Note: the PDK is modified. The flow below ran on IHP SG13G2 with a modified .lib file, in which the cells' delays, pin capacitances and power were randomly rescaled. The results are therefore not those of the original IHP SG13G2. The other PDK files (.lef, .gds, wire RC) are unchanged.

File: src/rtl/smg_pkg.sv
// Shared constants, state encoding and small helpers for the six-digit
// segment-display scan controller.
package smg_pkg;

  localparam int         NUM_DIGITS = 6;
  localparam logic [7:0] SEG_OFF    = 8'hFF;
  localparam logic [5:0] COL_OFF    = 6'h3F;

  typedef enum logic {
    ST_BLANK = 1'b0,
    ST_SHOW  = 1'b1
  } scan_state_e;

  typedef logic [2:0] digit_idx_t;

  localparam digit_idx_t LAST_DIGIT = digit_idx_t'(NUM_DIGITS - 1);

  // Active-low one-hot select of the addressed digit.
  function automatic logic [5:0] col_select(input digit_idx_t idx);
    return ~(6'b000001 << idx);
  endfunction

  function automatic digit_idx_t next_digit(input digit_idx_t idx);
    return (idx == LAST_DIGIT) ? digit_idx_t'(0) : idx + 3'd1;
  endfunction

endpackage

File: src/rtl/smg_dwell_timer.sv
// Per-state cycle counter (BLANK / DWELL lengths) and the 4-bit PWM phase
// counter that runs during SHOW.
module smg_dwell_timer
  import smg_pkg::*;
#(
  parameter int DWELL = 20,
  parameter int BLANK = 4
) (
  input  logic        clk,
  input  logic        rst,
  input  logic        clear,
  input  scan_state_e state,
  output logic [3:0]  phase,
  output logic        first,
  output logic        done
);

  localparam logic [15:0] BLANK_LAST = 16'(BLANK - 1);
  localparam logic [15:0] DWELL_LAST = 16'(DWELL - 1);

  logic [15:0] cnt_q, cnt_d;
  logic [3:0]  phase_q, phase_d;

  assign done  = (state == ST_BLANK) ? (cnt_q == BLANK_LAST) : (cnt_q == DWELL_LAST);
  assign first = (cnt_q == 16'd0);
  assign phase = phase_q;

  // NOTE: every variable gets a default at the top of always_comb so no
  // path leaves it unassigned, which would otherwise infer a latch.
  always_comb begin
    cnt_d   = cnt_q + 16'd1;
    phase_d = 4'd0;
    // Phase rests at zero in BLANK, so the first SHOW cycle sees phase 0.
    if (state == ST_SHOW) phase_d = phase_q + 4'd1;
    if (clear || done)    cnt_d   = 16'd0;
    if (clear)            phase_d = 4'd0;
  end

  // NOTE: state registers use non-blocking assignments so every flop samples
  // pre-edge values regardless of statement order.
  always_ff @(posedge clk) begin
    if (rst) begin
      cnt_q   <= 16'd0;
      phase_q <= 4'd0;
    end else begin
      cnt_q   <= cnt_d;
      phase_q <= phase_d;
    end
  end

endmodule

File: src/rtl/smg_scan_ctrl.sv
// Six-digit multiplexed segment display scanner: BLANK/SHOW sequencing,
// PWM brightness, shadowed digit data with a frame-boundary update handshake.
module smg_scan_ctrl
  import smg_pkg::*;
#(
  parameter int DWELL = 20,
  parameter int BLANK = 4
) (
  input  logic       CLK,
  input  logic       RST,
  input  logic       Enable,
  input  logic [3:0] Brightness,
  input  logic       Upd_Req,
  input  logic [7:0] Ten_SMG_Data0,
  input  logic [7:0] One_SMG_Data0,
  input  logic [7:0] Ten_SMG_Data1,
  input  logic [7:0] One_SMG_Data1,
  input  logic [7:0] Ten_SMG_Data2,
  input  logic [7:0] One_SMG_Data2,
  output logic       Upd_Ack,
  output logic [7:0] Row_Scan_Sig,
  output logic [5:0] Column_Scan_Sig,
  output logic [2:0] Digit_Idx,
  output logic       Frame_Start
);

  scan_state_e state_q, state_d;
  digit_idx_t  digit_q, digit_d;
  logic [7:0]  shadow_q [NUM_DIGITS];
  logic [7:0]  shadow_d [NUM_DIGITS];
  logic        req_seen_q, req_seen_d;
  logic        ack_q, ack_d;
  logic        frame_start_q, frame_start_d;
  logic [7:0]  row_q, row_d;
  logic [5:0]  col_q, col_d;
  digit_idx_t  digit_out_q, digit_out_d;

  logic        capture;
  logic        timer_clear;
  logic        timer_first;
  logic        timer_done;
  logic [3:0]  phase;

  assign timer_clear = ~Enable;

  smg_dwell_timer #(
    .DWELL (DWELL),
    .BLANK (BLANK)
  ) u_timer (
    .clk   (CLK),
    .rst   (RST),
    .clear (timer_clear),
    .state (state_q),
    .phase (phase),
    .first (timer_first),
    .done  (timer_done)
  );

  always_comb begin
    state_d    = state_q;
    digit_d    = digit_q;
    shadow_d   = shadow_q;
    req_seen_d = req_seen_q;
    capture    = 1'b0;

    if (!Enable) begin
      // Dark display: hold at digit 0 BLANK and serve requests at once.
      state_d = ST_BLANK;
      digit_d = '0;
      capture = Upd_Req && !req_seen_q;
    end else if (timer_done) begin
      if (state_q == ST_BLANK) begin
        state_d = ST_SHOW;
      end else begin
        state_d = ST_BLANK;
        digit_d = next_digit(digit_q);
        capture = (digit_q == LAST_DIGIT) && Upd_Req && !req_seen_q;
      end
    end

    // req_seen blocks a re-capture until the requester drops Upd_Req.
    if (capture) begin
      shadow_d[0] = Ten_SMG_Data0;
      shadow_d[1] = One_SMG_Data0;
      shadow_d[2] = Ten_SMG_Data1;
      shadow_d[3] = One_SMG_Data1;
      shadow_d[4] = Ten_SMG_Data2;
      shadow_d[5] = One_SMG_Data2;
      req_seen_d  = 1'b1;
    end else if (!Upd_Req) begin
      req_seen_d  = 1'b0;
    end

    ack_d         = capture;
    frame_start_d = Enable && (state_q == ST_BLANK) && (digit_q == '0) && timer_first;

    row_d = SEG_OFF;
    col_d = COL_OFF;
    if (Enable && (state_q == ST_SHOW) && (phase < Brightness)) begin
      row_d = shadow_q[digit_q];
      col_d = col_select(digit_q);
    end
    digit_out_d = Enable ? digit_q : digit_idx_t'(0);
  end

  always_ff @(posedge CLK) begin
    if (RST) begin
      state_q       <= ST_BLANK;
      digit_q       <= '0;
      // NOTE: the shadow array is reset because its contents reach the pins
      // directly; an unreset memory would show garbage until the first update.
      for (int i = 0; i < NUM_DIGITS; i++) shadow_q[i] <= SEG_OFF;
      req_seen_q    <= 1'b0;
      ack_q         <= 1'b0;
      frame_start_q <= 1'b0;
      row_q         <= SEG_OFF;
      col_q         <= COL_OFF;
      digit_out_q   <= '0;
    end else begin
      state_q       <= state_d;
      digit_q       <= digit_d;
      for (int i = 0; i < NUM_DIGITS; i++) shadow_q[i] <= shadow_d[i];
      req_seen_q    <= req_seen_d;
      ack_q         <= ack_d;
      frame_start_q <= frame_start_d;
      row_q         <= row_d;
      col_q         <= col_d;
      digit_out_q   <= digit_out_d;
    end
  end

  assign Upd_Ack         = ack_q;
  assign Frame_Start     = frame_start_q;
  assign Row_Scan_Sig    = row_q;
  assign Column_Scan_Sig = col_q;
  assign Digit_Idx       = digit_out_q;

endmodule

File: config.mk
export PLATFORM = ihp-sg13g2
export DESIGN_NAME = smg_scan_ctrl
export DESIGN_NICKNAME = d
export VERILOG_FILES = /design/src/rtl/smg_pkg.sv /design/src/rtl/smg_dwell_timer.sv /design/src/rtl/smg_scan_ctrl.sv
export SDC_FILE = /design/constraint.sdc
export NUM_CORES = 1
export LEC_CHECK = 0
export BUFFER_PORTS_ARGS = -buffer_cell sg13g2_buf_2
export CAP_MARGIN = 10
export CORE_MARGIN = 22
export CORE_UTILIZATION = 40
export CTS_BUF_LIST = sg13g2_buf_8
export DETAILED_ROUTE_END_ITERATION = 6
export HOLD_SLACK_MARGIN = 0.02
export LIB_FILES = /design/modified/sg13g2_stdcell_typ_1p20V_25C.lib
export PLACE_DENSITY = 0.65
export SYNTH_ARGS = -nofsm -noshare
export SYNTH_HDL_FRONTEND = slang
export SYNTH_SLANG_ARGS = --single-unit
File: constraint.sdc
create_clock -name CLK -period 2.6 [get_ports CLK]
set_clock_uncertainty 0.2 [all_clocks]
set_input_delay 0.26 -clock CLK [delete_from_list [all_inputs] [get_ports CLK]]
set_output_delay 0.26 -clock CLK [all_outputs]
set_load 0.005 [all_outputs]
File: ihp-sg13g2_excerpts/config.mk
# Excerpt of ihp-sg13g2/config.mk
# The design's config.mk overrides what is set with ?=.
export DONT_USE_CELLS += \
sg13g2_lgcp_1 \
sg13g2_sighold \
sg13g2_slgcp_1 \
sg13g2_dfrbp_2
export CORE_MARGIN ?= 17.5
export PLACE_DENSITY ?= 0.65
export MIN_ROUTING_LAYER    ?= Metal2
export MAX_ROUTING_LAYER    ?= Metal5
File: ihp-sg13g2_excerpts/tech.lef
# Excerpt of ihp-sg13g2/lef/sg13g2_tech.lef
LAYER Metal2
  TYPE ROUTING ;
  DIRECTION VERTICAL ;
  PITCH 0.48 ;
  WIDTH 0.20 ;
END Metal2
LAYER Metal3
  TYPE ROUTING ;
  DIRECTION HORIZONTAL ;
  PITCH 0.42 ;
  WIDTH 0.20 ;
END Metal3
LAYER Metal4
  TYPE ROUTING ;
  DIRECTION VERTICAL ;
  PITCH 0.48 ;
  WIDTH 0.20 ;
END Metal4
LAYER Metal5
  TYPE ROUTING ;
  DIRECTION HORIZONTAL ;
  PITCH 0.42 ;
  WIDTH 0.20 ;
END Metal5
# Excerpt of ihp-sg13g2/lef/sg13g2_stdcell.lef
SITE CoreSite
  CLASS CORE ;
  SIZE 0.48 BY 3.78 ;
END CoreSite
File: ihp-sg13g2_excerpts/setRC.tcl
# Excerpt of ihp-sg13g2/setRC.tcl
# Resistance in kohm and capacitance in pF, per um of wire. Final timing uses extracted values instead.
set_layer_rc -layer Metal2 -resistance 2.53519E-03 -capacitance 1.69121E-04
set_layer_rc -layer Metal3 -resistance 1.54329E-03 -capacitance 1.82832E-04
set_layer_rc -layer Metal4 -resistance 6.31424E-04 -capacitance 1.66454E-04
set_layer_rc -layer Metal5 -resistance 6.84051E-04 -capacitance 8.57431E-05
set_wire_rc -signal -resistance 2.07259E-03 -capacitance 1.73072E-04
set_wire_rc -clock -resistance 2.48603E-03 -capacitance 1.44812E-04
File: ihp-sg13g2_excerpts/modified/cells.lib
/* Modified .lib (not the original IHP SG13G2 values) */
/* An excerpt, not the whole library; the values are the modified ones that the flow read. Cells:
   for some kinds of gate, the type with the most total area after synthesis of run 1. It also
   covers part of the worst setup path after synthesis of run 1. Some of that path's arcs have their
   delay table, with only the index points near the path's slews and loads. Where several tables fit
   an arc's edges, the slowest sets its delay; tables that set no delay on this path are left out.
   Further tables are examples, with their first few index points only. Everything else is left out.
   */
/* /design/modified/sg13g2_stdcell_typ_1p20V_25C.lib (modified) */
library (sg13g2_stdcell_typ_1p20V_25C) {
  delay_model : table_lookup;
  capacitive_load_unit (1,pf);
  leakage_power_unit : "1pW";
  time_unit : "1ns";
  voltage_unit : "1V";
  nom_voltage : 1.2;
  power_lut_template (POWER_7x7ds1) {
    variable_1 : input_transition_time;
    variable_2 : total_output_net_capacitance;
  }
  lu_table_template (TIMING_DELAY_7x7ds1) {
    variable_1 : input_net_transition;
    variable_2 : total_output_net_capacitance;
  }
  power_lut_template (passive_POWER_7x1ds1) {
    variable_1 : input_transition_time;
  }
  cell (sg13g2_a21oi_1) {
    area : 9.072;
    cell_leakage_power : 155.689;
    pin (Y) {
      direction : "output";
      function : "!((A1*A2)+B1)";
      max_capacitance : 0.3;
      timing () {
        related_pin : "A2";
        timing_sense : negative_unate;
        timing_type : combinational;
        cell_fall (TIMING_DELAY_7x7ds1) {
          index_1 ("0.0966, 0.174");
          index_2 ("0.001, 0.0234");
          values ( \
            "0.080503, 0.194897", \
            "0.101516, 0.230795" \
          );
        }
      }
      internal_power () {
        related_pin : "B1";
        rise_power (POWER_7x7ds1) {
          index_1 ("0.0186, 0.0966");
          index_2 ("0.001, 0.0234");
          values ( \
            "0.00209454, 0.00251245", \
            "0.00203902, 0.00228001" \
          );
        }
      }
    }
    pin (A1) {
      direction : "input";
      capacitance : 0.00304406;
      rise_capacitance : 0.00301578;
      fall_capacitance : 0.00307234;
    }
    pin (A2) {
      direction : "input";
      capacitance : 0.00307998;
      rise_capacitance : 0.00312678;
      fall_capacitance : 0.00303319;
    }
    pin (B1) {
      direction : "input";
      capacitance : 0.00290707;
      rise_capacitance : 0.00297829;
      fall_capacitance : 0.00283587;
    }
  }
  cell (sg13g2_a221oi_1) {
    area : 14.5152;
    pin (Y) {
      direction : "output";
      function : "!((A1*A2)+(B1*B2)+C1)";
      max_capacitance : 0.3;
      timing () {
        related_pin : "B2";
        timing_sense : negative_unate;
        timing_type : combinational;
        when : "(A1 * !A2 * B1 * !C1)";
        cell_rise (TIMING_DELAY_7x7ds1) {
          index_1 ("0.0186, 0.0966, 0.174");
          index_2 ("0.001, 0.0234");
          values ( \
            "0.119143, 0.340659", \
            "0.151256, 0.374725", \
            "0.174813, 0.404419" \
          );
        }
      }
    }
    pin (A1) {
      direction : "input";
      capacitance : 0.00299622;
      rise_capacitance : 0.00297066;
      fall_capacitance : 0.00302177;
    }
    pin (A2) {
      direction : "input";
      capacitance : 0.00303249;
      rise_capacitance : 0.00308127;
      fall_capacitance : 0.00298373;
    }
    pin (B1) {
      direction : "input";
      capacitance : 0.00295378;
      rise_capacitance : 0.00294537;
      fall_capacitance : 0.00296218;
    }
    pin (B2) {
      direction : "input";
      capacitance : 0.0030508;
      rise_capacitance : 0.0031161;
      fall_capacitance : 0.0029855;
    }
    pin (C1) {
      direction : "input";
      capacitance : 0.00288446;
      rise_capacitance : 0.0029627;
      fall_capacitance : 0.00280621;
    }
  }
  cell (sg13g2_and2_1) {
    area : 9.072;
    cell_leakage_power : 141.738;
    pin (X) {
      direction : "output";
      function : "(A*B)";
      max_capacitance : 0.3;
      timing () {
        related_pin : "A";
        timing_sense : positive_unate;
        timing_type : combinational;
        cell_rise (TIMING_DELAY_7x7ds1) {
          index_1 ("0.0186, 0.0966");
          index_2 ("0.001, 0.0234, 0.039");
          values ( \
            "0.0543639, 0.110767, 0.146604", \
            "0.0807595, 0.137961, 0.173735" \
          );
        }
      }
    }
    pin (A) {
      direction : "input";
      capacitance : 0.00193235;
      rise_capacitance : 0.00193372;
      fall_capacitance : 0.00193096;
    }
    pin (B) {
      direction : "input";
      capacitance : 0.00192745;
      rise_capacitance : 0.00196802;
      fall_capacitance : 0.00188688;
    }
  }
  cell (sg13g2_buf_1) {
    area : 7.2576;
    cell_leakage_power : 165.475;
    pin (X) {
      direction : "output";
      function : "A";
      max_capacitance : 0.3;
    }
    pin (A) {
      direction : "input";
      capacitance : 0.00208232;
      rise_capacitance : 0.00210931;
      fall_capacitance : 0.00205533;
    }
  }
  cell (sg13g2_buf_2) {
    area : 9.072;
    pin (X) {
      direction : "output";
      function : "A";
      max_capacitance : 0.6;
      timing () {
        related_pin : "A";
        timing_sense : positive_unate;
        timing_type : combinational;
        cell_rise (TIMING_DELAY_7x7ds1) {
          index_1 ("0.0966, 0.174, 0.3294, 0.6408");
          index_2 ("0.001, 0.0468");
          values ( \
            "0.067326, 0.118601", \
            "0.0847678, 0.137109", \
            "0.11001, 0.165396", \
            "0.144675, 0.207179" \
          );
        }
      }
    }
    pin (A) {
      direction : "input";
      capacitance : 0.00240972;
      rise_capacitance : 0.00244996;
      fall_capacitance : 0.00236948;
    }
  }
  cell (sg13g2_dfrbpq_1) {
    area : 48.9888;
    cell_leakage_power : 918.929;
    pin (Q) {
      direction : "output";
      function : "IQ";
      max_capacitance : 0.3;
      timing () {
        related_pin : "CLK";
        timing_sense : non_unate;
        timing_type : rising_edge;
        cell_rise (TIMING_DELAY_7x7ds1) {
          index_1 ("0.0186, 0.0966");
          index_2 ("0.001, 0.0234");
          values ( \
            "0.101603, 0.144011", \
            "0.126024, 0.168806" \
          );
        }
      }
    }
    pin (CLK) {
      direction : "input";
      capacitance : 0.00224344;
      rise_capacitance : 0.00240517;
      fall_capacitance : 0.00205475;
      internal_power () {
        rise_power (passive_POWER_7x1ds1) {
          index_1 ("0.0186, 0.0966, 0.174");
          values ( \
            "0.00938978, 0.00906142, 0.00908386" \
          );
        }
      }
    }
    pin (D) {
      direction : "input";
      capacitance : 0.00114989;
      rise_capacitance : 0.00114172;
      fall_capacitance : 0.00115807;
    }
    pin (RESET_B) {
      direction : "input";
      capacitance : 0.00412019;
      rise_capacitance : 0.00412824;
      fall_capacitance : 0.00411349;
    }
    ff (IQ,IQN) {
      clear : "RESET_B'";
      clocked_on : "CLK";
      next_state : "D";
    }
  }
  cell (sg13g2_inv_1) {
    area : 5.4432;
    cell_leakage_power : 96.3949;
    pin (Y) {
      direction : "output";
      function : "!(A)";
      max_capacitance : 0.3;
      timing () {
        related_pin : "A";
        timing_sense : negative_unate;
        timing_type : combinational;
        cell_rise (TIMING_DELAY_7x7ds1) {
          index_1 ("0.0186, 0.0966");
          index_2 ("0.001, 0.0234");
          values ( \
            "0.020976, 0.0865948", \
            "0.0406301, 0.129927" \
          );
        }
      }
    }
    pin (A) {
      direction : "input";
      capacitance : 0.00249468;
      rise_capacitance : 0.0025397;
      fall_capacitance : 0.00244967;
    }
  }
  cell (sg13g2_mux4_1) {
    area : 38.1024;
    cell_leakage_power : 497.523;
    pin (X) {
      direction : "output";
      function : "(A0*(!S0*!S1))+(A1*(S0*!S1))+(A2*(!S0*S1))+(A3*(S0*S1))";
      max_capacitance : 0.3;
      timing () {
        related_pin : "A0";
        timing_sense : positive_unate;
        timing_type : combinational;
        cell_rise (TIMING_DELAY_7x7ds1) {
          index_1 ("0.0186, 0.0966, 0.174");
          index_2 ("0.001, 0.0234");
          values ( \
            "0.0907454, 0.143336", \
            "0.112494, 0.165174", \
            "0.130682, 0.183987" \
          );
        }
      }
    }
    pin (A0) {
      direction : "input";
      capacitance : 0.00255981;
      rise_capacitance : 0.00259981;
      fall_capacitance : 0.00251981;
    }
    pin (A1) {
      direction : "input";
      capacitance : 0.00253896;
      rise_capacitance : 0.00257651;
      fall_capacitance : 0.00250142;
    }
    pin (A2) {
      direction : "input";
      capacitance : 0.00255857;
      rise_capacitance : 0.00259698;
      fall_capacitance : 0.00252016;
    }
    pin (A3) {
      direction : "input";
      capacitance : 0.00261539;
      rise_capacitance : 0.00265272;
      fall_capacitance : 0.00257804;
    }
    pin (S0) {
      direction : "input";
      capacitance : 0.00758888;
      rise_capacitance : 0.00904421;
      fall_capacitance : 0.00613355;
    }
    pin (S1) {
      direction : "input";
      capacitance : 0.00461661;
      rise_capacitance : 0.00466744;
      fall_capacitance : 0.00456578;
    }
  }
  cell (sg13g2_nand2_1) {
    area : 7.2576;
    cell_leakage_power : 141.367;
    pin (Y) {
      direction : "output";
      function : "!(A*B)";
      max_capacitance : 0.3;
    }
    pin (A) {
      direction : "input";
      capacitance : 0.00279935;
      rise_capacitance : 0.00283981;
      fall_capacitance : 0.00275889;
    }
    pin (B) {
      direction : "input";
      capacitance : 0.00288878;
      rise_capacitance : 0.00300315;
      fall_capacitance : 0.00277439;
    }
  }
  cell (sg13g2_nand2b_1) {
    area : 9.072;
    pin (Y) {
      direction : "output";
      function : "!(!A_N*B)";
      max_capacitance : 0.3;
      timing () {
        related_pin : "B";
        timing_sense : negative_unate;
        timing_type : combinational;
        cell_fall (TIMING_DELAY_7x7ds1) {
          index_1 ("0.0186, 0.0966, 0.174");
          index_2 ("0.001, 0.0234, 0.039");
          values ( \
            "0.0359626, 0.125881, 0.186639", \
            "0.0581106, 0.159568, 0.221205", \
            "0.0716546, 0.188889, 0.253598" \
          );
        }
      }
    }
    pin (A_N) {
      direction : "input";
      capacitance : 0.00217491;
      rise_capacitance : 0.00220394;
      fall_capacitance : 0.00214589;
    }
    pin (B) {
      direction : "input";
      capacitance : 0.00293461;
      rise_capacitance : 0.0030494;
      fall_capacitance : 0.00281983;
    }
  }
  cell (sg13g2_nand3b_1) {
    area : 12.7008;
    pin (Y) {
      direction : "output";
      function : "!(!A_N*B*C)";
      max_capacitance : 0.3;
      timing () {
        related_pin : "B";
        timing_sense : negative_unate;
        timing_type : combinational;
        cell_fall (TIMING_DELAY_7x7ds1) {
          index_1 ("0.0186, 0.0966");
          index_2 ("0.001, 0.0234, 0.039");
          values ( \
            "0.0534199, 0.182799, 0.271458", \
            "0.0769765, 0.214642, 0.303741" \
          );
        }
      }
    }
    pin (A_N) {
      direction : "input";
      capacitance : 0.00215588;
      rise_capacitance : 0.00218494;
      fall_capacitance : 0.00212681;
    }
    pin (B) {
      direction : "input";
      capacitance : 0.0028839;
      rise_capacitance : 0.00298643;
      fall_capacitance : 0.00278136;
    }
    pin (C) {
      direction : "input";
      capacitance : 0.00290014;
      rise_capacitance : 0.00301782;
      fall_capacitance : 0.00278247;
    }
  }
  cell (sg13g2_nor2_1) {
    area : 7.2576;
    cell_leakage_power : 131.019;
    pin (Y) {
      direction : "output";
      function : "!(A+B)";
      max_capacitance : 0.3;
      timing () {
        related_pin : "A";
        timing_sense : negative_unate;
        timing_type : combinational;
        cell_rise (TIMING_DELAY_7x7ds1) {
          index_1 ("0.0186, 0.0966, 0.174");
          index_2 ("0.001, 0.0234, 0.039");
          values ( \
            "0.0264272, 0.108938, 0.165498", \
            "0.0413347, 0.128545, 0.185296", \
            "0.0494348, 0.145653, 0.203128" \
          );
        }
      }
    }
    pin (A) {
      direction : "input";
      capacitance : 0.00270621;
      rise_capacitance : 0.00268084;
      fall_capacitance : 0.00273157;
    }
    pin (B) {
      direction : "input";
      capacitance : 0.00259796;
      rise_capacitance : 0.00266357;
      fall_capacitance : 0.00253235;
    }
  }
  cell (sg13g2_o21ai_1) {
    area : 9.072;
    cell_leakage_power : 257.079;
    pin (Y) {
      direction : "output";
      function : "!((A1+A2)*B1)";
      max_capacitance : 0.3;
      timing () {
        related_pin : "A2";
        timing_sense : negative_unate;
        timing_type : combinational;
        cell_rise (TIMING_DELAY_7x7ds1) {
          index_1 ("0.0186, 0.0966, 0.174");
          index_2 ("0.001, 0.0234");
          values ( \
            "0.061408, 0.227182", \
            "0.0922923, 0.264592", \
            "0.113969, 0.301135" \
          );
        }
      }
      internal_power () {
        related_pin : "B1";
        rise_power (POWER_7x7ds1) {
          index_1 ("0.0186, 0.0966, 0.174");
          index_2 ("0.001, 0.0234");
          values ( \
            "0.0014327, 0.00186716", \
            "0.00130295, 0.00166749", \
            "0.00142839, 0.00154511" \
          );
        }
      }
    }
    pin (A1) {
      direction : "input";
      capacitance : 0.0028321;
      rise_capacitance : 0.00290991;
      fall_capacitance : 0.00275429;
    }
    pin (A2) {
      direction : "input";
      capacitance : 0.0028061;
      rise_capacitance : 0.00296313;
      fall_capacitance : 0.00264907;
    }
    pin (B1) {
      direction : "input";
      capacitance : 0.00269609;
      rise_capacitance : 0.00277168;
      fall_capacitance : 0.0026205;
    }
  }
  cell (sg13g2_tiehi) {
    area : 7.2576;
    cell_leakage_power : 109.164;
    pin (L_HI) {
      direction : "output";
      function : "1";
    }
  }
  cell (sg13g2_xor2_1) {
    area : 14.5152;
    cell_leakage_power : 375.179;
    pin (X) {
      direction : "output";
      function : "(A^B)";
      max_capacitance : 0.3;
      timing () {
        related_pin : "A";
        timing_sense : non_unate;
        timing_type : combinational;
        cell_rise (TIMING_DELAY_7x7ds1) {
          index_1 ("0.0186, 0.0966, 0.174");
          index_2 ("0.001, 0.0234, 0.039");
          values ( \
            "0.0463937, 0.150627, 0.222016", \
            "0.0689983, 0.176776, 0.248397", \
            "0.0828315, 0.198788, 0.271009" \
          );
        }
      }
    }
    pin (A) {
      direction : "input";
      capacitance : 0.00568782;
      rise_capacitance : 0.00575551;
      fall_capacitance : 0.00562011;
    }
    pin (B) {
      direction : "input";
      capacitance : 0.00508425;
      rise_capacitance : 0.0051646;
      fall_capacitance : 0.00500391;
    }
  }
}
(results with the modified .lib)
# Word-level counts from Yosys, hierarchy flattened
# Index checks and enable logic that the tools add are counted.
# totals
register_bits	92
latch_bits	0
ram_bits	0
rom_bits	0
in_bits	56
out_inout_bits	19
word_cells	59
mem_count	0
# op_classes
addsub	3
multipliers	0
n_div	0
order_cmp	2
n_eq_ne	4
shift	1
n_mux	11
bitwise	5
reduce_logical	17
# ops
op	count
binary-select mux 8 bit (select 3 bit)	1
adder 16 x 1 -> 16 bit, second input constant	1
== test 16 x 2 -> 1 bit, second input constant	1
== test 16 x 5 -> 1 bit, second input constant	1
logical NOT 16 bit	1
two-way mux 8 bit	2
logical AND 1 bit	8
two-way mux 1 bit	7
NOT 6 bit	1
OR reduction 2 bit	3
<< shifter 1 x 3 -> 6 bit, first input constant	1
adder 4 x 1 -> 4 bit, second input constant	1
greater-or-equal comparator 4 bit, second input constant	1
< comparator 4 bit	1
NOT 3 -> 4 bit	1
adder 3 x 1 -> 3 bit, second input constant	1
== test 3 bit, second input constant	1
logical NOT 3 bit	1
two-way mux 3 bit	1
NOT 1 bit	3
OR reduction 3 bit	1
inequality test 2 x 1 -> 1 bit, second input constant	1
AND reduction 2 bit	1
logical NOT 1 bit	1
logical OR 1 bit	1

# Logic depth before layout (Yosys ltp)
# Gate-level depths: netlist of run 1.
# logic_depth
word_depth	7
mapped_depth	7
depth_no_buf	5

# Modules after synthesis
# A second synthesis of run 1 with hierarchy kept.
# unflattened
hier_cells	563
hier_area_um2	8832.3
# by_module_without_submodules
mod	n_inst	cells_per_inst	area_each_um2	seq_area_each_um2
smg_scan_ctrl	1	463	7039.6	3527.2
smg_dwell_timer	1	100	1792.6	979.8

# Worst setup path after synthesis of run 1
# OpenSTA, ideal clock, no wires.
# synth_timing
kind	input to register
start	input Brightness[0]
end	register col_q[4] (netlist: Column_Scan_Sig[4])
setup_ps	81
t_arrival_ps	955
t_required_ps	2319
setup_slack_ps	1363
cell_stages	6
cell_sequence	nand2b_1 > o21ai_1 > a21oi_1 > a221oi_1 > buf_2 > nand3b_1
# synth_between
elab_chain_len	4
# synth_rtl
element	line	source
from (decl)	smg_scan_ctrl.sv:12	input logic [3:0] Brightness,
< comparator 4 bit	smg_scan_ctrl.sv:99	if (Enable && (state_q == ST_SHOW) && (phase < Brightness)) begin
logical AND 1 bit	smg_scan_ctrl.sv:99	
NOT 1 bit (no line)	n/a	
OR reduction 2 bit (no line)	n/a	
to (signal assigned)	smg_scan_ctrl.sv:127	col_q <= col_d;
to (decl)	smg_scan_ctrl.sv:35	logic [5:0] col_q, col_d;
# Every way passes these cells.
# A chain may end at the register's enable or synchronous reset.

# Final worst setup path of run 1
# layout_timing
start	register u_timer.cnt_q[12]
end	register shadow_q[45] (netlist name)
# layout_between
elab_chain_len	4
# layout_rtl
element	line	source
from (decl)	smg_dwell_timer.sv:21	logic [15:0] cnt_q, cnt_d;
from (signal assigned)	smg_dwell_timer.sv:46	cnt_q <= cnt_d;
== test 16 x 2 -> 1 bit / == test 16 x 5 -> 1 bit (equally long branches)	smg_dwell_timer.sv:24	assign done = (state == ST_BLANK) ? (cnt_q == BLANK_LAST) : (cnt_q == DWELL_LAST);
two-way mux 1 bit *	smg_dwell_timer.sv:24	
two-way mux 1 bit *	smg_scan_ctrl.sv:71	end else if (timer_done) begin
two-way mux 1 bit *	smg_scan_ctrl.sv:66	if (!Enable) begin
to (decl)	smg_scan_ctrl.sv:29	logic [7:0] shadow_q [NUM_DIGITS];
# Mark *: on every way between the ends. The rest lies on a longest branch, timed or not.

# The excerpt's cells in the synthesized netlist of run 1
# synth_cells_by_type
cell	count	area_um2
dfrbpq_1	92	4507.0
o21ai_1	55	499.0
a21oi_1	51	462.7
mux4_1	8	304.8
inv_1	55	299.4
nor2_1	35	254.0
buf_1	23	166.9
xor2_1	11	159.7
nand2_1	21	152.4
nand2b_1	7	63.5
and2_1	5	45.4
nand3b_1	3	38.1
a221oi_1	1	14.5
buf_2	1	9.1
tiehi	1	7.3
other types (10)	57	692.8
total	426	7676.4

# Cell delays on the worst setup path before layout of run 1
# OpenSTA, ideal clock, no wires.
# synth_path_start
kind	input to register
port_arrival_ns	0.2600
# synth_arcs
cell	pins	edge_in_out	input_slew_ns	fanout	load_cap_pF	arc_delay_ns
nand2b_1	B -> Y	rise -> fall	0.0000	1	0.0026	0.0371
o21ai_1	A2 -> Y	fall -> rise	0.0303	3	0.0091	0.1263
a21oi_1	A2 -> Y	rise -> fall	0.1323	1	0.0030	0.1009
a221oi_1	B2 -> Y	fall -> rise	0.0567	4	0.0115	0.2390
buf_2	A -> X	rise -> rise	0.2350	10	0.0287	0.1271
nand3b_1	B -> Y	rise -> fall	0.0536	1	0.0012	0.0649
# synth_path_end
t_arrival_ns	0.9554
t_required_ns	2.3186
setup_slack_ns	1.3632

(results with the modified .lib)
==> impl_metrics.csv, run 1 <==
group,metric,value,unit
status,status,"complete, but fails checks",
status,violations,"fanout limit",
drt,drc_errors,0,
final_layout,utilization,50.7,%
drt,drtPass1Iterations,4,
drt,dr_total_vias,3239,
place,placed_cells,599,
power_and_ir_drop,p_int,2.11,mW
timing,slew_headroom,83.6,%
clocking,postCtsSetupRepairBufs,0,
power_and_ir_drop,vdd_drop_max,9240,µV
logic_synthesis,synth.distinct_cells,25,
power_and_ir_drop,power.total,2.52,mW
power_and_ir_drop,p_leak,1140,nW
timing,period_share,57.9,%
final_layout,n_fill_cell,1103,
worst_setup_path,worstPathRequired,2.47,ns
logic_synthesis,synth_top_area_cell,"dfrbpq_1",
final_layout,finalNonFillerCells,623,
drt,wirelength,14.1,mm
clocking,cts_buffer_depth,2,
power_and_ir_drop,p_sw,404,µW
global_routing,overflow,0,
power_and_ir_drop,power_frac_comb,5.3,%
worst_setup_path,r2r_slack,1.09,ns
final_layout,syn2layout_area_growth,24.2,%
worst_setup_path,r2r_cells,9,
clocking,clkSinkCount,92,
die,ios,75,
drt,postRouteAntennaNets,0,
logic_synthesis,synth_ff_type,"dfrbpq_1",
worst_setup_path,critPathKind,"register to register",
worst_setup_path,cp-end-kind,"register",
place,gp_congestion,0.522,
logic_synthesis,synth_area_leaders,"dfrbpq_1 59%, o21ai_1 6.5%, a21oi_1 6.0%",
clocking,h-tree-depth,4,
global_routing,antenna_found_initial,0,
timing,drv_fanout,1,
clocking,clk_latency,0.15,ns
worst_setup_path,arrival,1.37,ns
timing,rsz0062_at_grt,"false",
final_layout,n_antenna_cell,0,
final_layout,drive_above_1_share,14.8,%
power_and_ir_drop,clkPwrFrac,30.7,%
logic_synthesis,yosysMostFrequentCell,"dfrbpq_1",
run,maxCapViolCount,0,
timing,fin_hold_ws,0.0195,ns
global_routing,grt_pass1_vias,3502,
worst_setup_path,path_max_fanout,8,
logic_synthesis,ys_warn_count,1,
logic_synthesis,synth_seq_cells,92,
die,dieArea,33300,µm²
die,die_h,183,µm
timing,maxSlewViolCount,0,
logic_synthesis,synth_area,7680,µm²
timing,tns,0,ns
clocking,cts-buffers-inserted,17,
drt,drt-initial-drc-count,106,
global_routing,grt_max_degree,17,
timing,worstMarginPinSlew,0.412,ns
clocking,cts_tree,"done",
timing,max_freq,664,MHz
die,rows,36,
global_routing,grtUsageTotal,5.88,%
final_layout,nets,677,
place,hpwl,11.3,mm
power_and_ir_drop,p_per_area,264,nW/µm²
timing,min_period,1.51,ns
clocking,clk_pin_slew,0.02,ns
logic_synthesis,netlist_instances,426,
die,coreArea,18800,µm²
global_routing,grt_pass1_wl,22.2,mm
worst_setup_path,r2r-end,"shadow_q[45]$_SDFFE_PP1P_",
clocking,cts-root-buf,"buf_8",
worst_setup_path,crit_path_start_kind,"register",
timing,finalSetupViolCount,0,
worst_setup_path,worstReg2RegStart,"u_timer.cnt_q[12]$_SDFF_PP0_",
power_and_ir_drop,swShare,16.0,%
worst_hold_path,hp-class,"register to register",
die,start_util,40.8,%
logic_synthesis,netlist.area_leader.share,58.7,%
logic_synthesis,seq_area_frac_synth,58.7,%
timing,hold_violations,0,
logic_synthesis,synth_commonest_cells,"92 x dfrbpq_1, 55 x inv_1, 55 x o21ai_1, 51 x a21oi_1, 35 x nor2_1",
logic_synthesis,synth_area_per_cell,18.0,µm²
drt,wl_per_cell,22.6,µm
die,die_x,183,µm
worst_setup_path,crit_start,"u_timer.cnt_q[12]$_SDFF_PP0_",
worst_setup_path,crit_path_end,"shadow_q[45]$_SDFFE_PP1P_",
drt,vias_per_cell,5.20,
die,tapCellCount,0,
power_and_ir_drop,power.share.sequential,64.1,%
place,io_buffers,74,
[kinds of logic (layout without fill, tap and decap cells)]
kind of cell / Yosys count / in the layout / synth area share [%]
AO/OA/AOI/OAI: 116 / 116 / 14.0
XOR/XNOR: 20 / 20 / 3.78
buffers and inverters: 79 / 185 / 6.19
flip-flops: 92 / 92 / 58.7
multiplexers: 16 / 16 / 5.86
other: 1 / 92 / 0.0945
AND/OR/NAND/NOR: 102 / 102 / 11.4
[state kept, by name (all words and copies together), names as in the netlist]
signal,count
Column_Scan_Sig,6
u_timer.cnt_q,16
Digit_Idx,3
Frame_Start,1
u_timer.phase,4
state_q,1
digit_q,3
shadow_q,48
req_seen_q,1
Upd_Ack,1
Row_Scan_Sig,8
[worst min path at each step]
stage,startpoint,end,depth (start not counted)
5_1_grt,Upd_Req,req_seen_q$_SDFFE_PP0P_,3
3_3_place_gp,u_timer.phase[0]$_SDFF_PP0_,u_timer.phase[0]$_SDFF_PP0_,1
4_1_cts,u_timer.cnt_q[12]$_SDFF_PP0_,u_timer.cnt_q[12]$_SDFF_PP0_,2
3_5_place_dp,u_timer.phase[0]$_SDFF_PP0_,u_timer.phase[0]$_SDFF_PP0_,1
6_report,u_timer.cnt_q[12]$_SDFF_PP0_,u_timer.cnt_q[12]$_SDFF_PP0_,2
2_1_floorplan,u_timer.phase[0]$_SDFF_PP0_,u_timer.phase[0]$_SDFF_PP0_,1
[placed cells by master (no fill, tap or decap), drive strengths merged]
cell | netlist | layout
mux2 | 8 | 8
mux4 | 8 | 8
nand3 | 12 | 12
a22oi | 9 | 9
and4 | 2 | 2
tiehi | 1 | 92
nand4 | 4 | 4
nand3b | 3 | 3
a221oi | 1 | 1
nor3 | 4 | 4
a21oi | 51 | 51
nor2 | 35 | 35
buf | 24 | 123
xnor2 | 9 | 9
o21ai | 55 | 55
nor2b | 4 | 4
inv | 55 | 59
dlygate4sd3 | 0 | 3
dfrbpq | 92 | 92
nand2b | 7 | 7
nand2 | 21 | 21
xor2 | 11 | 11
and2 | 5 | 5
nor4 | 5 | 5
[power by group through the flow]
stage | Sequential [mW] | Clock (mW) | Combinational [mW]
after CTS | 1.61 | 0.794 | 0.132
after detailed placement | 1.62 | 0 | 0.131
final | 1.61 | 0.772 | 0.133
after floorplan | 1.62 | 0 | 0.0807
after global routing | 1.62 | 0.840 | 0.152
after global placement | 1.62 | 0 | 0.128
[critical path, cell delays in order (launching register included)]
cell,delay [ns]
dfrbpq_1,0.12
nor4_1,0.16
and4_1,0.18
a21oi_1,0.21
buf_1,0.13
buf_1,0.09
buf_1,0.08
buf_1,0.10
a21oi_1,0.11
o21ai_1,0.06
[timing repair]
action,4_1_cts,5_1_grt
endpoints found under the hold margin,3,0
resized for setup,0,0
hold buffers,3,0
[layout make-up]
cell class	count	area, µm²	area share [%]
Clock buffer	17	401	4.20
Clock inverter	4	21.8	0.228
Inverter	55	299	3.14
Multi-Input combinational cell	254	2690	28.2
Sequential cell	92	4510	47.3
Tie cell	92	668	7.00
Timing Repair Buffer	109	953	9.99
[routing by layer]
| layer | up-vias | wire, µm | GRT usage [%] |
|---|---|---|---|
| Metal2 | 1404 | 7640 | 14.4 |
| Metal1 | 1808 | - | - |
| Metal3 | 27 | 6250 | 9.61 |
| Metal4 | 0 | 194 | 0 |
| Metal5 | - | 0 | 0 |
[metrics by stage]
stage / worst slack [ns] / instance area, µm²
detailed placement: 1.04 / 9060
global placement: 1.11 / 9060
CTS: 1.11 / 9540
global route: 0.913 / 9540
floorplan: 1.36 / 8340
finish: 1.09 / 9540
No activity file was read; power rests on OpenSTA's default activity.
==> run 2, diff against run 1 <==
--- a/config.mk
+++ b/config.mk
@@ -5,6 +5,7 @@
 export SDC_FILE = /design/constraint.sdc
 export NUM_CORES = 1
 export LEC_CHECK = 0
+export ABC_AREA = 1
 export BUFFER_PORTS_ARGS = -buffer_cell sg13g2_buf_2
 export CAP_MARGIN = 10
 export CORE_MARGIN = 22
==> constraint.sdc (replaced) <==
create_clock -name CLK -period 1.4 [get_ports CLK]
set_clock_uncertainty 0.2 [all_clocks]
set_input_delay 0.14 -clock CLK [delete_from_list [all_inputs] [get_ports CLK]]
set_output_delay 0.14 -clock CLK [all_outputs]
set_load 0.005 [all_outputs]
(results with the modified .lib)
==> impl_metrics.csv, run 2 <==
group,metric,value,unit
status,status,"complete, but fails checks",
status,violations,"fanout limit",
place,place_ws,0.143,ns
global_routing,antenna_found_initial,0,
die,dieArea,35300,µm²
final_layout,largest_reg_flops,48,
timing,hold_violations,0,
place,hpwl,12.4,mm
logic_synthesis,netlist_instances,525,
clocking,cts-buffers-inserted,17,
timing,tns,0,ns
timing,slew_headroom,88.6,%
drt,drtPass1Iterations,4,
die,start_util,41.2,%
timing,worstMarginPinSlew,0.286,ns
logic_synthesis,synth_comb_area_leader,"simple AND/OR/NAND/NOR gates",
final_layout,seqCellArea,4510,µm²
drt,dr_total_vias,3844,
clocking,cts-root-buf,"buf_8",
power_and_ir_drop,p_per_area,436,nW/µm²
final_layout,nets,851,
worst_setup_path,critPathKind,"register to register",
power_and_ir_drop,power.total,4.92,mW
timing,min_period,1.29,ns
worst_setup_path,critPathMaxStageDelay,0.28,ns
logic_synthesis,synth.distinct_cells,31,
logic_synthesis,synth_compound_area_share,4.47,%
drt,drt-initial-drc-count,157,
clocking,clk_latency,0.15,ns
global_routing,grtUsageTotal,6.32,%
worst_setup_path,slowest_stage,"dlygate4sd3_1",
global_routing,grt_pass1_vias,4055,
place,gp_congestion,0.517,
final_layout,final_cell_mix,"102 x nor2_1, 92 x dfrbpq_1, 92 x tiehi",
final_layout,fin_area,11300,µm²
logic_synthesis,synth_area,8270,µm²
logic_synthesis,seq_area_frac_synth,54.5,%
clocking,cts_tree,"done",
logic_synthesis,ys_warn_count,1,
final_layout,multi_input_area,3240,µm²
global_routing,overflow,0,
drt,drc_errors,0,
timing,period_share,92.1,%
logic_synthesis,synth_simple_gate_area_share,34.3,%
timing,rsz0062_at_grt,"false",
logic_synthesis,synth_area_leaders,"dfrbpq_1 55%, nor2b_1 10%, nor2_1 9.0%",
final_layout,n_fill_cell,1115,
timing,finalSetupViolCount,0,
run,maxCapViolCount,0,
timing,maxSlewViolCount,0,
die,tapCellCount,0,
final_layout,n_antenna_cell,0,
drt,wl_metal4,236,µm
die,rows,37,
worst_setup_path,worstPathRequired,1.27,ns
logic_synthesis,synthMuxAreaShare,0,%
drt,postRouteAntennaNets,0,
logic_synthesis,synth_commonest_cells,"102 x nor2_1, 92 x dfrbpq_1, 91 x nor2b_1, 51 x nand2b_1, 39 x inv_1",
logic_synthesis,synth_xor_area_share,0.351,%
logic_synthesis,netlist.area_leader.share,54.5,%
logic_synthesis,synth_area_per_cell,15.8,µm²
logic_synthesis,yosysMostFrequentCell,"nor2_1",
timing,drv_fanout,1,
global_routing,grt_max_degree,17,
die,die_x,188,µm
drt,routed-wl-metal3,6.82,mm
place,io_buffers,74,
worst_setup_path,cp.buffers_inverters,2,
drt,wl_per_cell,20.3,µm
final_layout,final_common_cell,"nor2_1",
drt,wirelength,16.2,mm
worst_setup_path,crit_path_start_kind,"register",
die,die_h,188,µm
drt,drt-metal2-wl,9.14,mm
die,coreArea,20100,µm²
clocking,clk_pin_slew,0.02,ns
timing,max_freq,776,MHz
final_layout,syn2layout_area_growth,36.5,%
place,placed_area,9630,µm²
worst_setup_path,cp_top_family,"simple AND/OR/NAND/NOR gates",
worst_hold_path,hp-class,"register to register",
worst_setup_path,arrival,1.16,ns
logic_synthesis,synth_ff_type,"dfrbpq_1",
clocking,h-tree-depth,4,
worst_setup_path,cp-end-kind,"register",
worst_setup_path,path_max_fanout,6,
power_and_ir_drop,vdd_drop_max,8800,µV
global_routing,grt_pass1_wl,25.6,mm
logic_synthesis,synth_top_area_cell,"dfrbpq_1",
drt,vias_per_cell,4.82,
power_and_ir_drop,p_leak,1130,nW
die,ios,75,
clocking,clkSinkCount,92,
worst_setup_path,path_cells,"nor4_2, nand2_1, nor3_2, nand2_2, nor2b_2, a21oi_2, nor2_2, buf_2, a21oi_1, dlygate4sd3_1, nor2_1",
final_layout,largest_register,"shadow_q",
final_layout,drive_above_1_share,14.7,%
timing,fin_ws,0.111,ns
logic_synthesis,synth_seq_cells,92,
clocking,cts_buffer_depth,2,
[run 2: metal layers]
metal	share of wire (%)	vias up	track usage, %
Metal2	56	1641	16.2
Metal4	1.5	0	0
Metal1	-	2167	-
Metal5	0	-	0
Metal3	42	36	9.75
[run 2: through the flow]
step                      utilization (%)  hold WS (ns)  std cells
after floorplan                         -       -0.0432        616
after global placement               48.0       -0.0362        699
after detailed placement             48.0       -0.0348        699
after CTS                            56.2        0.0202        795
after global routing                 56.2        0.0333        797
final                                56.2        0.0297        797
[run 2: final timing paths]
kind / depth (start not counted) / from / endpoint / slack [ns]
setup / recovery: 11 / u_timer.cnt_q[5]$_SDFF_PP0_ / req_seen_q$_SDFFE_PP0P_ / 0.11
hold / removal: 2 / digit_q[1]$_SDFFE_PP0P_ / Digit_Idx[1]$_SDFF_PP0_ / 0.03
setup reg to reg: 11 / u_timer.cnt_q[5]$_SDFF_PP0_ / req_seen_q$_SDFFE_PP0P_ / 0.11
hold reg to reg: 2 / digit_q[1]$_SDFFE_PP0P_ / Digit_Idx[1]$_SDFF_PP0_ / 0.03
[run 2: cells by family (layout without fill, tap and decap cells)]
kind of cell    count (synthesis)  after routing
simple gates                  325            325
flops                          92             92
buf+inv                        69            250
compound gates                 36             36
xor+xnor                        2              2
other cells                     1             92
[run 2: report_power, final]
part / internal, mW / total [mW] / switching (mW)
clock network: 0.853 / 1.43 / 0.572
logic: 0.329 / 0.498 / 0.169
registers: 2.97 / 3.00 / 0.0288
[run 2: cell type report]
cell class              count  area share, %
repair buffers            186           19.6
clock inverters             4          0.193
multi-input cells         363           28.7
tie cells                  92           5.91
flip-flops and latches     92           39.9
inverters                  43           2.17
clock buffers              17           3.55
[run 2: what timing repair did]
item                                    in CTS  in global routing
endpoints found under the setup margin       0                  1
hold buffers                                75                  0
gates resized for setup                      0                  1
hold endpoints to repair                    72                  0
setup buffers                                0                  2
[run 2: worst register-to-register path, delay by kind of cell (launching register included)]
kind / cells / stage delay (ns)
buf+inv: 2 / 0.35
flops: 1 / 0.12
compound gates: 2 / 0.12
simple gates: 7 / 0.41
